===== config.mk =====
export PLATFORM = ihp-sg13g2
export DESIGN_NAME = control_sequencer_flat
export DESIGN_NICKNAME = d
export VERILOG_FILES = /design/src/rtl/control_sequencer_if.sv /design/src/rtl/control_sequencer.sv /design/src/flat_wrapper.sv
export SDC_FILE = /design/constraint.sdc
export NUM_CORES = 1
export LEC_CHECK = 0
export BUFFER_PORTS_ARGS = -buffer_cell sg13g2_buf_2
export CORE_AREA = 20 20 83 86
export CTS_CLUSTER_DIAMETER = 150
export DETAILED_ROUTE_END_ITERATION = 12
export DIE_AREA = 0 0 103 106
export PLACE_DENSITY_LB_ADDON = 0.08
export SLEW_MARGIN = 30
export SYNTH_ARGS = -nofsm -noshare
export SYNTH_HDL_FRONTEND = slang
export SYNTH_SLANG_ARGS = --single-unit

===== constraint.sdc =====
create_clock -name CLOCK -period 1 [get_ports CLOCK]
set_input_delay 0.1 -clock CLOCK [delete_from_list [all_inputs] [get_ports CLOCK]]
set_output_delay 0.1 -clock CLOCK [all_outputs]
set_load 0.02 [all_outputs]

===== src/rtl/control_sequencer_if.sv =====
// Signal bundle between the control sequencer and the Bat Amateur datapath.
// The master side is the sequencer: it reads the instruction word and flags and drives the strobes.
interface control_sequencer_if #(
  parameter int BUS_WIDTH = 16
);
  logic                 RUN;
  logic [BUS_WIDTH-1:0] INSTRUCTION;
  logic                 CARRY_FLAG;
  logic                 ZERO_FLAG;

  logic PC_ENABLE, PC_COUNT, PC_LOAD;
  logic MAR_LOAD;
  logic RAM_ENABLE, RAM_LOAD;
  logic IR_LOAD, IR_ENABLE;
  logic A_LOAD, A_ENABLE, B_LOAD;
  logic ALU_ENABLE, ALU_SUB, FLAG_LOAD;
  logic OUT_LOAD;
  logic HALT;
  logic [2:0] T_STATE;

  modport master (
    input  RUN, INSTRUCTION, CARRY_FLAG, ZERO_FLAG,
    output PC_ENABLE, PC_COUNT, PC_LOAD, MAR_LOAD, RAM_ENABLE, RAM_LOAD,
           IR_LOAD, IR_ENABLE, A_LOAD, A_ENABLE, B_LOAD,
           ALU_ENABLE, ALU_SUB, FLAG_LOAD, OUT_LOAD, HALT, T_STATE
  );

  modport slave (
    output RUN, INSTRUCTION, CARRY_FLAG, ZERO_FLAG,
    input  PC_ENABLE, PC_COUNT, PC_LOAD, MAR_LOAD, RAM_ENABLE, RAM_LOAD,
           IR_LOAD, IR_ENABLE, A_LOAD, A_ENABLE, B_LOAD,
           ALU_ENABLE, ALU_SUB, FLAG_LOAD, OUT_LOAD, HALT, T_STATE
  );
endinterface


===== src/rtl/control_sequencer.sv =====
// Microcoded control unit: fetch/execute step counter, halt state and the
// per-micro-step datapath strobes decoded from the opcode in the top 4 instruction bits.
module control_sequencer #(
  parameter int BUS_WIDTH = 16
) (
  input  logic                CLOCK,
  input  logic                RESET,
  control_sequencer_if.master bus
);

  typedef enum logic [2:0] {
    T0 = 3'd0,
    T1 = 3'd1,
    T2 = 3'd2,
    T3 = 3'd3,
    T4 = 3'd4
  } step_e;

  typedef enum logic [3:0] {
    OP_NOP = 4'h0,
    OP_LDA = 4'h1,
    OP_ADD = 4'h2,
    OP_SUB = 4'h3,
    OP_STA = 4'h4,
    OP_LDI = 4'h5,
    OP_JMP = 4'h6,
    OP_JC  = 4'h7,
    OP_JZ  = 4'h8,
    OP_OUT = 4'hE,
    OP_HLT = 4'hF
  } opcode_e;

  step_e      t_q, t_d;
  logic       halted_q, halted_d;
  logic [3:0] opcode;
  step_e      final_step;
  logic       active;

  assign opcode = bus.INSTRUCTION[BUS_WIDTH-1 -: 4];

  // Strobes only fire when running, not halted, and outside reset so that an
  // asserted reset silences the datapath without waiting for a clock.
  assign active = RESET && bus.RUN && !halted_q;

  always_comb begin
    final_step = T2;
    case (opcode)
      OP_LDA, OP_STA: final_step = T3;
      OP_ADD, OP_SUB: final_step = T4;
      default:        final_step = T2;
    endcase
  end

  // NOTE: every combinational output gets a default before any branch, so no path can infer a latch.
  always_comb begin
    t_d      = t_q;
    halted_d = halted_q;
    if (bus.RUN && !halted_q) begin
      // ">=" also recovers cleanly if the IR changes underneath a longer instruction.
      if (t_q >= final_step) t_d = T0;
      else                   t_d = step_e'(t_q + 3'd1);
      if (t_q == T2 && opcode == OP_HLT) halted_d = 1'b1;
    end
  end

  // NOTE: state registers use non-blocking assignments so every flop samples pre-edge values.
  always_ff @(posedge CLOCK or negedge RESET) begin
    if (!RESET) begin
      t_q      <= T0;
      halted_q <= 1'b0;
    end else begin
      t_q      <= t_d;
      halted_q <= halted_d;
    end
  end

  always_comb begin
    bus.PC_ENABLE  = 1'b0;
    bus.PC_COUNT   = 1'b0;
    bus.PC_LOAD    = 1'b0;
    bus.MAR_LOAD   = 1'b0;
    bus.RAM_ENABLE = 1'b0;
    bus.RAM_LOAD   = 1'b0;
    bus.IR_LOAD    = 1'b0;
    bus.IR_ENABLE  = 1'b0;
    bus.A_LOAD     = 1'b0;
    bus.A_ENABLE   = 1'b0;
    bus.B_LOAD     = 1'b0;
    bus.ALU_ENABLE = 1'b0;
    bus.ALU_SUB    = 1'b0;
    bus.FLAG_LOAD  = 1'b0;
    bus.OUT_LOAD   = 1'b0;
    if (active) begin
      case (t_q)
        T0: begin
          bus.PC_ENABLE = 1'b1;
          bus.MAR_LOAD  = 1'b1;
        end
        T1: begin
          bus.RAM_ENABLE = 1'b1;
          bus.IR_LOAD    = 1'b1;
          bus.PC_COUNT   = 1'b1;
        end
        T2: begin
          case (opcode)
            OP_LDA, OP_ADD, OP_SUB, OP_STA: begin
              bus.IR_ENABLE = 1'b1;
              bus.MAR_LOAD  = 1'b1;
            end
            OP_LDI: begin
              bus.IR_ENABLE = 1'b1;
              bus.A_LOAD    = 1'b1;
            end
            OP_JMP: begin
              bus.IR_ENABLE = 1'b1;
              bus.PC_LOAD   = 1'b1;
            end
            OP_JC: begin
              bus.IR_ENABLE = 1'b1;
              bus.PC_LOAD   = bus.CARRY_FLAG;
            end
            OP_JZ: begin
              bus.IR_ENABLE = 1'b1;
              bus.PC_LOAD   = bus.ZERO_FLAG;
            end
            OP_OUT: begin
              bus.A_ENABLE = 1'b1;
              bus.OUT_LOAD = 1'b1;
            end
            default: ;
          endcase
        end
        T3: begin
          case (opcode)
            OP_LDA: begin
              bus.RAM_ENABLE = 1'b1;
              bus.A_LOAD     = 1'b1;
            end
            OP_ADD, OP_SUB: begin
              bus.RAM_ENABLE = 1'b1;
              bus.B_LOAD     = 1'b1;
            end
            OP_STA: begin
              bus.A_ENABLE = 1'b1;
              bus.RAM_LOAD = 1'b1;
            end
            default: ;
          endcase
        end
        T4: begin
          if (opcode == OP_ADD || opcode == OP_SUB) begin
            bus.ALU_ENABLE = 1'b1;
            bus.A_LOAD     = 1'b1;
            bus.FLAG_LOAD  = 1'b1;
            bus.ALU_SUB    = (opcode == OP_SUB);
          end
        end
        default: ;
      endcase
    end
  end

  assign bus.HALT    = halted_q;
  assign bus.T_STATE = t_q;

endmodule


===== src/flat_wrapper.sv =====
// flat-port wrapper written by rule: the top's interface ports become plain ports
module control_sequencer_flat 
#(
  parameter int BUS_WIDTH = 16
)
  (CLOCK, RESET, bus_RUN, bus_INSTRUCTION, bus_CARRY_FLAG, bus_ZERO_FLAG, bus_PC_ENABLE, bus_PC_COUNT, bus_PC_LOAD, bus_MAR_LOAD, bus_RAM_ENABLE, bus_RAM_LOAD, bus_IR_LOAD, bus_IR_ENABLE, bus_A_LOAD, bus_A_ENABLE, bus_B_LOAD, bus_ALU_ENABLE, bus_ALU_SUB, bus_FLAG_LOAD, bus_OUT_LOAD, bus_HALT, bus_T_STATE);
  control_sequencer_if #(.BUS_WIDTH(BUS_WIDTH)) bus_i ();
  input  logic CLOCK;
  input  logic RESET;
  input wire logic [$bits(bus_i.RUN)-1:0] bus_RUN;
  input wire logic [$bits(bus_i.INSTRUCTION)-1:0] bus_INSTRUCTION;
  input wire logic [$bits(bus_i.CARRY_FLAG)-1:0] bus_CARRY_FLAG;
  input wire logic [$bits(bus_i.ZERO_FLAG)-1:0] bus_ZERO_FLAG;
  output wire logic [$bits(bus_i.PC_ENABLE)-1:0] bus_PC_ENABLE;
  output wire logic [$bits(bus_i.PC_COUNT)-1:0] bus_PC_COUNT;
  output wire logic [$bits(bus_i.PC_LOAD)-1:0] bus_PC_LOAD;
  output wire logic [$bits(bus_i.MAR_LOAD)-1:0] bus_MAR_LOAD;
  output wire logic [$bits(bus_i.RAM_ENABLE)-1:0] bus_RAM_ENABLE;
  output wire logic [$bits(bus_i.RAM_LOAD)-1:0] bus_RAM_LOAD;
  output wire logic [$bits(bus_i.IR_LOAD)-1:0] bus_IR_LOAD;
  output wire logic [$bits(bus_i.IR_ENABLE)-1:0] bus_IR_ENABLE;
  output wire logic [$bits(bus_i.A_LOAD)-1:0] bus_A_LOAD;
  output wire logic [$bits(bus_i.A_ENABLE)-1:0] bus_A_ENABLE;
  output wire logic [$bits(bus_i.B_LOAD)-1:0] bus_B_LOAD;
  output wire logic [$bits(bus_i.ALU_ENABLE)-1:0] bus_ALU_ENABLE;
  output wire logic [$bits(bus_i.ALU_SUB)-1:0] bus_ALU_SUB;
  output wire logic [$bits(bus_i.FLAG_LOAD)-1:0] bus_FLAG_LOAD;
  output wire logic [$bits(bus_i.OUT_LOAD)-1:0] bus_OUT_LOAD;
  output wire logic [$bits(bus_i.HALT)-1:0] bus_HALT;
  output wire logic [$bits(bus_i.T_STATE)-1:0] bus_T_STATE;
  assign bus_i.RUN = bus_RUN;
  assign bus_i.INSTRUCTION = bus_INSTRUCTION;
  assign bus_i.CARRY_FLAG = bus_CARRY_FLAG;
  assign bus_i.ZERO_FLAG = bus_ZERO_FLAG;
  assign bus_PC_ENABLE = bus_i.PC_ENABLE;
  assign bus_PC_COUNT = bus_i.PC_COUNT;
  assign bus_PC_LOAD = bus_i.PC_LOAD;
  assign bus_MAR_LOAD = bus_i.MAR_LOAD;
  assign bus_RAM_ENABLE = bus_i.RAM_ENABLE;
  assign bus_RAM_LOAD = bus_i.RAM_LOAD;
  assign bus_IR_LOAD = bus_i.IR_LOAD;
  assign bus_IR_ENABLE = bus_i.IR_ENABLE;
  assign bus_A_LOAD = bus_i.A_LOAD;
  assign bus_A_ENABLE = bus_i.A_ENABLE;
  assign bus_B_LOAD = bus_i.B_LOAD;
  assign bus_ALU_ENABLE = bus_i.ALU_ENABLE;
  assign bus_ALU_SUB = bus_i.ALU_SUB;
  assign bus_FLAG_LOAD = bus_i.FLAG_LOAD;
  assign bus_OUT_LOAD = bus_i.OUT_LOAD;
  assign bus_HALT = bus_i.HALT;
  assign bus_T_STATE = bus_i.T_STATE;
  control_sequencer #(.BUS_WIDTH(BUS_WIDTH)) u_core (.CLOCK(CLOCK), .RESET(RESET), .bus(bus_i));
endmodule

# Word level (Yosys, flattened, before mapping)
# Cells that the tools add are included.
# Widths: inputs -> output; s select.
[op_classes]
addsub = 1
order_cmp = 1
n_eq_ne = 14
muxes = 39
reduce_logical = 13
[op_table]
columns = ["operator", "count"]
rows = [
  ["$mux 1", 32],
  ["$eq 4x3->1 const B", 4],
  ["$eq 4x4->1 const B", 3],
  ["$eq 4x2->1 const B", 2],
  ["$reduce_or 8->1", 1],
  ["$eq 3x2->1 const B", 2],
  ["$pmux 1 s2", 3],
  ["$pmux 1 s3", 2],
  ["$pmux 3 s2", 1],
  ["$eq 4x1->1 const B", 1],
  ["$logic_and 1x1->1", 4],
  ["$reduce_or 2->1", 2],
  ["$reduce_or 4->1", 1],
  ["$add 3x1->3 const B", 1],
  ["$eq 3x1->1 const B", 1],
  ["$eq 3x3->1 const B", 1],
  ["$ge 3x3->1", 1],
  ["$logic_not 3->1", 1],
  ["$mux 3", 1],
  ["$reduce_or 3->1", 1],
  ["$reduce_and 2->1", 1],
  ["$logic_not 1->1", 1],
  ["$logic_or 1x1->1", 1],
]
[totals]
reg_bits = 4
input_bits = 21
out_inout_bits = 19
word_cells = 70

# Logic depth before layout (Yosys ltp)
# Gate-level depths: netlist of run 1.
[logic_depth]
word_depth = 5
mapped_depth = 5
mapped_depth_nobuf = 4

# Worst setup path after synthesis of run 1
# Ideal clock, no wire load.
[synth_timing]
kind = "register -> output"
startpoint = "reg u_core.halted_q (netlist: u_core.bus.HALT)"
endpoint = "out bus_PC_COUNT"
arrival_ns = 0.954
required_time_ns = 0.900
path_slack_ns = -0.054
path_stages_with_launch = 6
n_path_buf = 1
cell_sequence = "dfrbpq_1 nor2b_2 and2_1 nand2_1 nor3_1 buf_1"
[synth_via]
elab_chain_cells = 3
[synth_lines]
columns = ["element", "line", "source"]
rows = [
  ["from (decl)", "control_sequencer.sv:34", "logic halted_q, halted_d;"],
  ["from (signal assigned)", "control_sequencer.sv:73", "halted_q <= halted_d;"],
  ["$logic_not 1->1", "control_sequencer.sv:43", "assign active = RESET && bus.RUN && !halted_q;"],
  ["$logic_and 1x1->1", "control_sequencer.sv:43", ""],
  ["$mux 1", "n/a", ""],
  ["to (decl)", "flat_wrapper.sv:15", "output wire logic [$bits(bus_i.PC_COUNT)-1:0] bus_PC_COUNT;"],
]
# Every way passes these cells.

# Final worst setup path of run 1
[layout_timing]
startpoint = "reg u_core.t_q[0] (netlist: u_core.bus.T_STATE[0])"
endpoint = "out bus_ALU_SUB"
[layout_via]
elab_chain_cells = 3
[layout_lines]
columns = ["element", "line", "source"]
rows = [
  ["from (decl)", "control_sequencer.sv:33", "step_e t_q, t_d;"],
  ["from (signal assigned)", "control_sequencer.sv:72", "t_q <= t_d;"],
  ["$eq 3x3->1", "control_sequencer.sv:94", "case (t_q)"],
  ["$mux 1", "control_sequencer.sv:94", ""],
  ["$mux 1", "control_sequencer.sv:93", "if (active) begin"],
  ["to (decl)", "flat_wrapper.sv:26", "output wire logic [$bits(bus_i.ALU_SUB)-1:0] bus_ALU_SUB;"],
]
# Every way passes these cells.

==> summary.txt, run 1 <==
Drt
  • Antenna viol nets, final: 0
  • Metal2 WL: between 1.5 and 2 mm
  • Wire length on Metal3: between 1 and 1.5 mm
  • Drt wl/cell: 21.6 µm
  • Drt pass-1 iters: 3
  • DRT Wirelength: 2.72 mm
  • Vias per cell: around 5.1
  • DRC viols: 0
  • Via count: 647
  • Iter 0 DRT Violations: 33
  • Metal4 WL post-DR: 0 µm
  • Highest layer used for signal routing: Metal3

Clock network
  • CTS buffer count: 3
  • # clock sinks: 4
  • Clock-pin slew on the worst setup and hold paths: around 0.030 ns
  • CTS tree: built
  • H-tree depth: 1
  • Worst-skew pair later-pin latency: 0.13 ns
  • Root buf cell: buf_2
  • CTS max path bufs: 2
  • Hold Buf Count CTS: 0

Timing
  • RSZ-0062 raised after global routing: yes
  • Setup WS post-layout: -0.0202 ns
  • Max-fanout violation count: 0
  • Actual slew at the worst max-slew pin: about 0.17 ns
  • Maximum clock frequency: around 1000 MHz
  • Clk_skew: ~0.0023 ns
  • Hold Fails Final Rpt: 0
  • Final setup violation count: 3
  • Worst relative slew slack: between 90% and 100%
  • Final Critical Period: between 1 and 1.5 ns
  • Setup TNS: -0.0436 ns
  • Pins Over Slew Limit: 0
  • Fin crit share: 102%

Logic synthesis
  • Seq cells post-synth: 4
  • YS warnings: 1
  • Avg Cell Area, Syn: between 10 and 15 µm²
  • Most frequent cells after synthesis: nand2_1 (8), nor2_1 (8), inv_1 (5)
  • Synth top area cells: dfrbpq_1 (23%), nand2_1 (6.9%), nor2_1 (6.9%), buf_16 (5.4%), nand4_1 (5.2%)
  • Cell taking the most area after synthesis: dfrbpq_1
  • Netlist cell types: 26
  • Synth Cell Area: approximately 840 µm²
  • Mapped Cells: 69
  • Sequential area share after synthesis: 23.2%
  • Top FF cell, synth: dfrbpq_1
  • Net Count, Synth: 90
  • Yosys top cell area share: ~23%

Power and ir drop
  • LEAKAGE: 151 nW
  • Pwr/cell area: between 700 and 800 nW/µm²
  • Max VDD drop: between 0.006 and 0.007 V

Global route
  • First-pass GRT wire length: ~4.3 mm
  • Initial antenna violation count: 0
  • Vias in the first global route: just under 700
  • Overall routing resource usage: between 3 and 4%
  • Total gr overflow: 0
  • Largest net degree at the start of global routing: 8

Setup path
  • Setup slack, reg-to-reg: approximately 0.07 ns
  • Crit-path slowest cell: dfrbpq_2
  • Crit path cell chain: buf_1, nor2_1, nand4_1, nor2_2, and2_1, buf_8
  • Crit path capture type: primary output
  • Crit path kind: reg -> out
  • Worst reg2reg path depth: 9
  • Crit path launch type: flip-flop
  • Worst Path Arrival: ~0.92 ns
  • Worst path max stage delay: roughly 0.21 ns
  • Max FO, Critical Path: 6
  • Required time of the critical path: ~0.9 ns

Floorplanning
  • Die ar.: 10900 µm²
  • N_taps: 0
  • Die Ht: 106 µm
  • Initial core utilization: 22.4%
  • Core Rows: 16
  • CORE AREA: between 3000 and 4000 µm²
  • Die width: 103 µm
  • IO Count: 40

Finish
  • Filler cells: ~270
  • Core Util, Final: 38.4%
  • Synth-to-Final Area Change: 71.6%
  • Share of cells above drive strength 1: 45.2%
  • Diode count: 0
  • Nets: roughly 150

Min path
  • Worst min path class: in -> reg
  • WHS Path Cells: 2

Placement
  • Routability cong.: a little over 0.5
  • I/O Buffers: 27
  • DP Worst Slack: roughly 0.052 ns
  • DP HPWL: 2.05 mm

Job
  • Max-Cap Viols: 0

Run status
  • Outcome: finished, violations left
  • Failing checks: negative setup slack
-- per-layer routing --
layer | vias to the layer above | track usage, %
Metal5 | - | 0
Metal1 | 356 | -
Metal2 | 291 | 9.43
Metal3 | 0 | 5.30
Metal4 | 0 | 0
-- through the flow --
step / power [W] / instance area [µm²] / cells / hold slack (ns)
finish: 0.00104 / 1450 / 126 / 0.164
global route: 0.00112 / 1450 / 126 / 0.153
CTS: 0.000979 / 1300 / 119 / 0.162
detailed placement: 0.000762 / 1080 / 101 / 0.306
global placement: 0.000764 / 1080 / 101 / 0.305
floorplan: 0.000692 / 855 / 69 / 0.197
-- sequential cells by signal, summed over array words and instances (netlist names) --
signal / flops
u_core.bus.T_STATE: 3
u_core.bus.HALT: 1
-- cells in the final DEF, fill, tap and decap left out, drive strengths merged --
cell type,Yosys,layout
inv,5,5
nor4,3,3
xnor2,1,1
o21ai,3,3
dfrbpq,4,4
nand2,8,8
or2,1,1
nand2b,3,3
nor2b,2,2
a221oi,1,1
nor2,10,10
and2,2,2
xor2,1,1
nor3,4,4
buf,5,62
a21o,2,2
nand3,3,3
a22oi,2,2
a21oi,5,5
nand4,4,4
-- cell type report --
class	count	area, µm²	share of cell area (%)
Timing Repair Buffer	59	608	42.0
Sequential cell	4	203	14.0
Clock buffer	3	27.2	1.88
Inverter	5	29.0	2.01
Multi-Input combinational cell	55	581	40.1
-- critical path, delay by kind of cell, from the launching register on --
family                 cells  cell delay, ns
AND/OR/NAND/NOR            4            0.40
buffers and inverters      2            0.16
flip-flops                 1            0.21
-- what timing repair did --
action                                  4_1_cts  5_1_grt
resized for setup                            11       15
pin swaps                                    11       11
setup buffers                                15        9
endpoints found under the setup margin       13       16
-- power breakdown --
group | internal [W] | switching, W
clock network | 0.0000585 | 0.0000398
registers | 0.000305 | 0.0000478
logic | 0.000294 | 0.000292
total | 0.000658 | 0.000380
-- worst paths after layout --
kind,start,to
setup / recovery,u_core.bus.T_STATE[0]$_DFFE_PN0P_,bus_ALU_SUB
hold / removal,bus_RUN,u_core.bus.HALT$_DFFE_PN0P_
setup reg to reg,u_core.bus.HALT$_DFFE_PN0P_,u_core.bus.T_STATE[2]$_DFFE_PN0P_
hold reg to reg,u_core.bus.HALT$_DFFE_PN0P_,u_core.bus.HALT$_DFFE_PN0P_
max in group asynchronous,RESET,u_core.bus.HALT$_DFFE_PN0P_
min in group asynchronous,RESET,u_core.bus.T_STATE[2]$_DFFE_PN0P_
-- cell families after synthesis --
| logic type | count (synthesis) | share of synthesized area [%] |
|---|---|---|
| AOI/OAI and AO/OA | 13 | 16.6 |
| xor gates and xnor gates | 2 | 3.44 |
| buffers and inverters | 10 | 14.8 |
| DFF | 4 | 23.2 |
| and+or+nand+nor | 40 | 41.9 |
Note: power is estimated with default switching activity, not from simulation.
==> inputs of run 2 (changes only) <==
--- a/config.mk
+++ b/config.mk
@@ -11,6 +11,7 @@
 export DETAILED_ROUTE_END_ITERATION = 12
 export DIE_AREA = 0 0 103 106
 export PLACE_DENSITY_LB_ADDON = 0.08
+export RECOVER_POWER = 100
 export SLEW_MARGIN = 30
 export SYNTH_ARGS = -nofsm -noshare
 export SYNTH_HDL_FRONTEND = slang
==> constraint.sdc (replaced) <==
create_clock -name CLOCK -period 1.1 [get_ports CLOCK]
set_input_delay 0.11 -clock CLOCK [delete_from_list [all_inputs] [get_ports CLOCK]]
set_output_delay 0.11 -clock CLOCK [all_outputs]
set_load 0.02 [all_outputs]
==> summary.txt, run 2 (synthesis results as in run 1) <==
Floorplanning
  • Initial core utilization: 22.4% (unchanged)
  • Core Rows: 16 (unchanged)
  • Die ar.: 10900 µm² (unchanged)
  • Die Ht: 106 µm (unchanged)
  • IO Count: 40 (unchanged)
  • CORE AREA: 3770 µm² (unchanged)
  • Die width: 103 µm (unchanged)
  • N_taps: 0 (unchanged)

Timing
  • Hold Fails Final Rpt: 0 (unchanged)
  • Maximum clock frequency: approximately 980 MHz
  • Final setup violation count: 0 (-3)
  • Max-fanout violation count: 0 (unchanged)
  • Clk_skew: 0.00379 ns (+0.00150 ns)
  • Actual slew at the worst max-slew pin: 0.161 ns (-0.00502 ns)
  • RSZ-0062 raised after global routing: yes
  • Worst relative slew slack: 93.6% (+0.20 points)
  • Final Critical Period: about 1.0 ns
  • Pins Over Slew Limit: 0 (unchanged)
  • Fin crit share: a little over 90%

Drt
  • Drt wl/cell: 22.7 µm (+5.3%)
  • Metal4 WL post-DR: 12 µm (+12 µm)
  • DRT Wirelength: 2.43 mm (-11%)
  • Vias per cell: 5.34 (+3.9%)
  • Iter 0 DRT Violations: 28 (-15%)
  • Wire length on Metal3: 1.04 mm (-13%)
  • Antenna viol nets, final: 0 (unchanged)
  • Metal2 WL: 1.38 mm (-9.5%)
  • Drt pass-1 iters: 4 (+1)
  • Via count: 571 (-12%)
  • DRC viols: 0 (unchanged)

Global route
  • Largest net degree at the start of global routing: 9 (+1)
  • Global route hottest layer: Metal2
  • Vias in the first global route: 600 (-13%)
  • Overall routing resource usage: 3.16% (-0.37 points)
  • Metal2 Track Usage GR: 8.23% (-1.2 points)
  • Total gr overflow: 0 (unchanged)
  • Metal4 GRT Util: 0% (unchanged)
  • First-pass GRT wire length: 3.69 mm (-13%)
  • Routing usage on Metal3: 4.90% (-0.39 points)
  • Initial antenna violation count: 0 (unchanged)

Finish
  • Most frequent cells in the layout: buf_2 (30), buf_1 (12), nand2_1 (8)
  • Share of cells above drive strength 1: 41.1% (-4.1 points)
  • Non-Filler Instances: 107 (-15%)
  • Filler cells: 282 (+3.7%)
  • Diode count: 0 (unchanged)
  • Nets: 130 (-13%)
  • Max reg flops: 3 (unchanged)
  • Synth-to-Final Area Change: 38.9%
  • Most common cell after layout, fill and taps aside: buf_2

Setup path
  • Crit path launch type: flip-flop
  • Critical path's top delay family: buffers and inverters
  • Worst Path Arrival: 0.91 ns (about the same)
  • Setup slack, reg-to-reg: 0.21 ns (+0.14 ns)
  • Worst reg2reg path depth: 5 (-4)
  • Crit path capture type: primary output
  • Crit-path slowest cell: dfrbpq_2
  • Worst path max stage delay: 0.22 ns (about the same)
  • Critical R2R Launch: u_core.bus.T_STATE[0]$_DFFE_PN0P_
  • Critical path buffers and inverters: 2 (unchanged)
  • Max FO, Critical Path: 7 (+1)
  • Required time of the critical path: 0.99 ns (+0.09 ns)
  • Capturing point of the worst reg2reg path: u_core.bus.T_STATE[0]$_DFFE_PN0P_
  • Crit path kind: reg -> out
  • Crit path cell chain: buf_1, nor4_2, a22oi_1, a21oi_1, buf_2

Placement
  • I/O Buffers: 27 (unchanged)
  • Routability cong.: 0.518 (+2.6%)
  • Post-Place Cells: 100 (-0.99%)
  • DP HPWL: 2.03 mm (-1.1%)

Clock network
  • CTS buffer count: 3 (unchanged)
  • Clock-pin slew on the worst setup and hold paths: 0.03 ns (about the same)
  • CTS max path bufs: 2 (unchanged)
  • H-tree depth: 1 (unchanged)
  • # clock sinks: 4 (unchanged)
  • CTS tree: built
  • Worst-skew pair later-pin latency: 0.14 ns (about the same)
  • Root buf cell: buf_2

Power and ir drop
  • Max VDD drop: 0.00457 V (-28%)
  • LEAKAGE: 164 nW (+8.3%)
  • Part of the power in the clock network: 11.1% (+1.6 points)
  • P_sw: 0.000315 W (-17%)
  • Comb power frac: 50.0% (-6.5 points)
  • Sw frac: 37.8% (+1.3 points)
  • Pwr Total: 0.000832 W (-20%)
  • Reg power frac: 38.9% (+4.9 points)
  • Int Pwr: 0.000517 W (-21%)
  • Pwr/cell area: 710 nW/µm² (-0.96%)

Min path
  • Worst min path class: in -> reg
  • WHS Path Cells: 2 (unchanged)
  • Min-delay src: bus_RUN
  • Worst Hold Endpoint: u_core.bus.HALT$_DFFE_PN0P_

Run status
  • Outcome: complete, no violations

Job
  • Max-Cap Viols: 0 (unchanged)
## run 2: what timing repair did
| action | in CTS | in global routing |
|---|---|---|
| resized for setup | 2 | 10 |
| setup endpoints to repair | 2 | 12 |
| setup buffers | 0 | 4 |
| hold buffers | 0 | 0 |
| pin swaps | 1 | 7 |
## run 2: per-layer routing
| layer | vias up | share of wire [%] |
|---|---|---|
| Metal1 | 318 | - |
| Metal2 | 249 | 57 |
| Metal3 | 4 | 43 |
| Metal4 | 0 | 0.49 |
| Metal5 | - | 0 |
## run 2: area by class of cell
| cell class | count | area [µm²] | share of cell area (%) |
|---|---|---|---|
| Multi-Input combinational cell | 55 | 559 | 47.7 |
| Timing Repair Buffer | 40 | 356 | 30.3 |
| Sequential cell | 4 | 203 | 17.3 |
| Clock buffer | 3 | 27.2 | 2.32 |
| Inverter | 5 | 27.2 | 2.32 |
## run 2: per-stage QoR
step	setup slack [ns]	hold WS [ns]	instance area [µm²]	utilization [%]	TNS, ns
CTS	0.00141	0.165	1100	29.0	0
floorplan	0.0355	0.207	844	-	0
finish	0.0793	0.166	1170	31.1	0
global route	-0.00942	0.161	1170	31.1	-0.0108
detailed placement	0.116	0.306	1060	28.0	0
global placement	0.114	0.305	1060	28.0	0
## run 2: worst max-delay path by stage
| stage | from | cells after the start | endpoint | slack [ns] |
|---|---|---|---|---|
| 2_1_floorplan | u_core.bus.HALT$_DFFE_PN0P_ | 5 | bus_PC_COUNT | 0.04 |
| 3_3_place_gp | u_core.bus.T_STATE[1]$_DFFE_PN0P_ | 5 | bus_A_ENABLE | 0.11 |
| 3_5_place_dp | u_core.bus.T_STATE[1]$_DFFE_PN0P_ | 5 | bus_A_ENABLE | 0.12 |
| 4_1_cts | u_core.bus.T_STATE[1]$_DFFE_PN0P_ | 5 | bus_OUT_LOAD | 0.001 |
| 5_1_grt | u_core.bus.T_STATE[0]$_DFFE_PN0P_ | 5 | bus_A_ENABLE | -0.009 |
| 6_report | u_core.bus.T_STATE[0]$_DFFE_PN0P_ | 5 | bus_MAR_LOAD | 0.08 |
## run 2: power groups by stage
| stage | Clock [W] | Sequential, W | Combinational [W] |
|---|---|---|---|
| finish | 0.0000919 | 0.000324 | 0.000416 |
| global route | 0.000104 | 0.000332 | 0.000460 |
| CTS | 0.0000913 | 0.000313 | 0.000365 |
| detailed placement | 0 | 0.000314 | 0.000361 |
| global placement | 0 | 0.000314 | 0.000366 |
| floorplan | 0 | 0.000330 | 0.000295 |
==> inputs of run 3 (changes only) <==
==> constraint.sdc (replaced) <==
create_clock -name CLOCK -period 1.14 [get_ports CLOCK]
set_input_delay 0.114 -clock CLOCK [delete_from_list [all_inputs] [get_ports CLOCK]]
set_output_delay 0.114 -clock CLOCK [all_outputs]
set_load 0.02 [all_outputs]
==> summary.txt, run 3 (synthesis results as in run 1) <==
Run status
  • Outcome: complete, no violations

Min path
  • Worst min path class: in -> reg
  • Min-delay src: bus_RUN

Global route
  • Metal2 Track Usage GR: 8.14% (-0.092 points)
  • Global route hottest layer: Metal2
  • Vias in the first global route: 615 (+2.5%)
  • Initial antenna violation count: 0 (unchanged)
  • Metal4 GRT Util: 0% (unchanged)
  • Routing usage on Metal3: 4.81% (-0.099 points)
  • Overall routing resource usage: 3.11% (-0.048 points)
  • First-pass GRT wire length: 3.65 mm (-1.2%)
  • Total gr overflow: 0 (unchanged)
  • Largest net degree at the start of global routing: 9 (unchanged)

Power and ir drop
  • Pwr/cell area: 673 nW/µm² (-5.2%)
  • LEAKAGE: 164 nW (+0.50%)
  • Max VDD drop: 0.00367 V (-20%)

Finish
  • Synth-to-Final Area Change: 38.5%
  • Core Util, Final: 31.0% (-0.096 points)
  • Non-Filler Instances: 109 (+1.9%)
  • Diode count: 0 (unchanged)
  • Max reg flops: 3 (unchanged)
  • Most common cell after layout, fill and taps aside: buf_2
  • Most frequent cells in the layout: buf_2 (30), buf_1 (14), nand2_1 (8)
  • Share of cells above drive strength 1: 38.5% (-2.6 points)
  • Nets: 132 (+1.5%)

Clock network
  • Clock-pin slew on the worst setup and hold paths: 0.03 ns (about the same)
  • # clock sinks: 4 (unchanged)
  • CTS tree: built
  • CTS max path bufs: 2 (unchanged)
  • H-tree depth: 1 (unchanged)
  • CTS buffer count: 3 (unchanged)
  • Root buf cell: buf_2
  • Worst-skew pair later-pin latency: 0.14 ns (about the same)

Drt
  • Vias per cell: 5.32 (-0.29%)
  • DRT Wirelength: 2.41 mm (-0.82%)
  • Iter 0 DRT Violations: 41 (+46%)
  • Via count: 580 (+1.6%)
  • Drt wl/cell: 22.1 µm (-2.6%)
  • DRC viols: 0 (unchanged)
  • Antenna viol nets, final: 0 (unchanged)
  • Drt pass-1 iters: 4 (unchanged)

Floorplanning
  • Core Rows: 16 (unchanged)
  • CORE AREA: 3770 µm² (unchanged)
  • Die ar.: 10900 µm² (unchanged)
  • Initial core utilization: 22.4% (unchanged)
  • Die width: 103 µm (unchanged)
  • N_taps: 0 (unchanged)
  • IO Count: 40 (unchanged)
  • Die Ht: 106 µm (unchanged)

Timing
  • Worst relative slew slack: 93.5% (-0.10 points)
  • Pins Over Slew Limit: 0 (unchanged)
  • RSZ-0062 raised after global routing: yes
  • Max-fanout violation count: 0 (unchanged)
  • Actual slew at the worst max-slew pin: 0.163 ns (+0.00257 ns)
  • Final Critical Period: around 1.1 ns
  • Clk_skew: 0.00186 ns (-0.00193 ns)
  • Hold Fails Final Rpt: 0 (unchanged)
  • Maximum clock frequency: ~950 MHz
  • Final setup violation count: 0 (unchanged)
  • Fin crit share: just over 90%

Placement
  • I/O Buffers: 27 (unchanged)
  • Routability cong.: 0.519 (+0.17%)
  • DP HPWL: 1.99 mm (-2.1%)
  • Post-Place Cells: 98 (-2.0%)

Setup path
  • Crit path capture type: primary output
  • Critical path origin: u_core.bus.T_STATE[2]$_DFFE_PN0P_
  • Required time of the critical path: 1.03 ns (+0.04 ns)
  • Worst Path Arrival: 0.94 ns (+0.03 ns)
  • Crit path launch type: flip-flop
  • Critical R2R Launch: u_core.bus.T_STATE[0]$_DFFE_PN0P_
  • Max FO, Critical Path: 4 (-3)
  • Crit path kind: reg -> out

Job
  • Max-Cap Viols: 0 (unchanged)
==> run 3: final cells by class <==
class	instances	area [µm²]
Fill cell	282	2610
Multi-Input combinational cell	55	541
Timing Repair Buffer	42	370
Sequential cell	4	203
Clock buffer	3	27.2
Inverter	5	27.2
==> run 3: timing repair <==
item,in CTS,in global routing
pin swaps,1,5
hold buffers,0,0
setup endpoints to repair,2,9
setup buffers,0,8
resized for setup,1,8
==> run 3: final timing paths <==
kind                                                      to  slack (ns)  depth (start not counted)
hold reg to reg                  u_core.bus.HALT$_DFFE_PN0P_        0.30                          1
min in group asynchronous        u_core.bus.HALT$_DFFE_PN0P_        0.21                          1
setup reg to reg           u_core.bus.T_STATE[0]$_DFFE_PN0P_        0.30                          4
hold / removal                   u_core.bus.HALT$_DFFE_PN0P_        0.17                          2
setup / recovery                                  bus_A_LOAD        0.09                          6
max in group asynchronous  u_core.bus.T_STATE[2]$_DFFE_PN0P_        0.91                          1
==> run 3: stage by stage <==
stage	total power [W]	hold WS [ns]	setup WS (ns)	TNS (ns)	area, µm²
after floorplan	0.000604	0.211	0.0715	0	844
after global placement	0.000647	0.305	0.142	0	1040
after detailed placement	0.000639	0.310	0.155	0	1040
after CTS	0.000732	0.170	0.00847	0	1080
after global routing	0.000852	0.161	-0.0105	-0.0121	1170
final	0.000786	0.174	0.0879	0	1170
==> run 3: routing by layer <==
metal | wire (µm) | vias up
Metal1 | - | 320
Metal2 | 1410 | 258
Metal3 | 994 | 2
Metal4 | 6 | 0
Metal5 | 0 | -
==> run 3: worst max-delay path, stage by stage (launching register included) <==
cell,delay [ns]
dfrbpq_2,0.20
buf_2,0.09
nor4_2,0.13
buf_1,0.10
nand3_1,0.08
a21oi_1,0.08
buf_2,0.11
==> run 3: report_power, final <==
part | internal [W] | total, W | switching [W]
combinational | 0.000174 | 0.000388 | 0.000213
sequential | 0.000268 | 0.000311 | 0.0000435
clock | 0.0000513 | 0.0000875 | 0.0000361
total | 0.000493 | 0.000786 | 0.000293
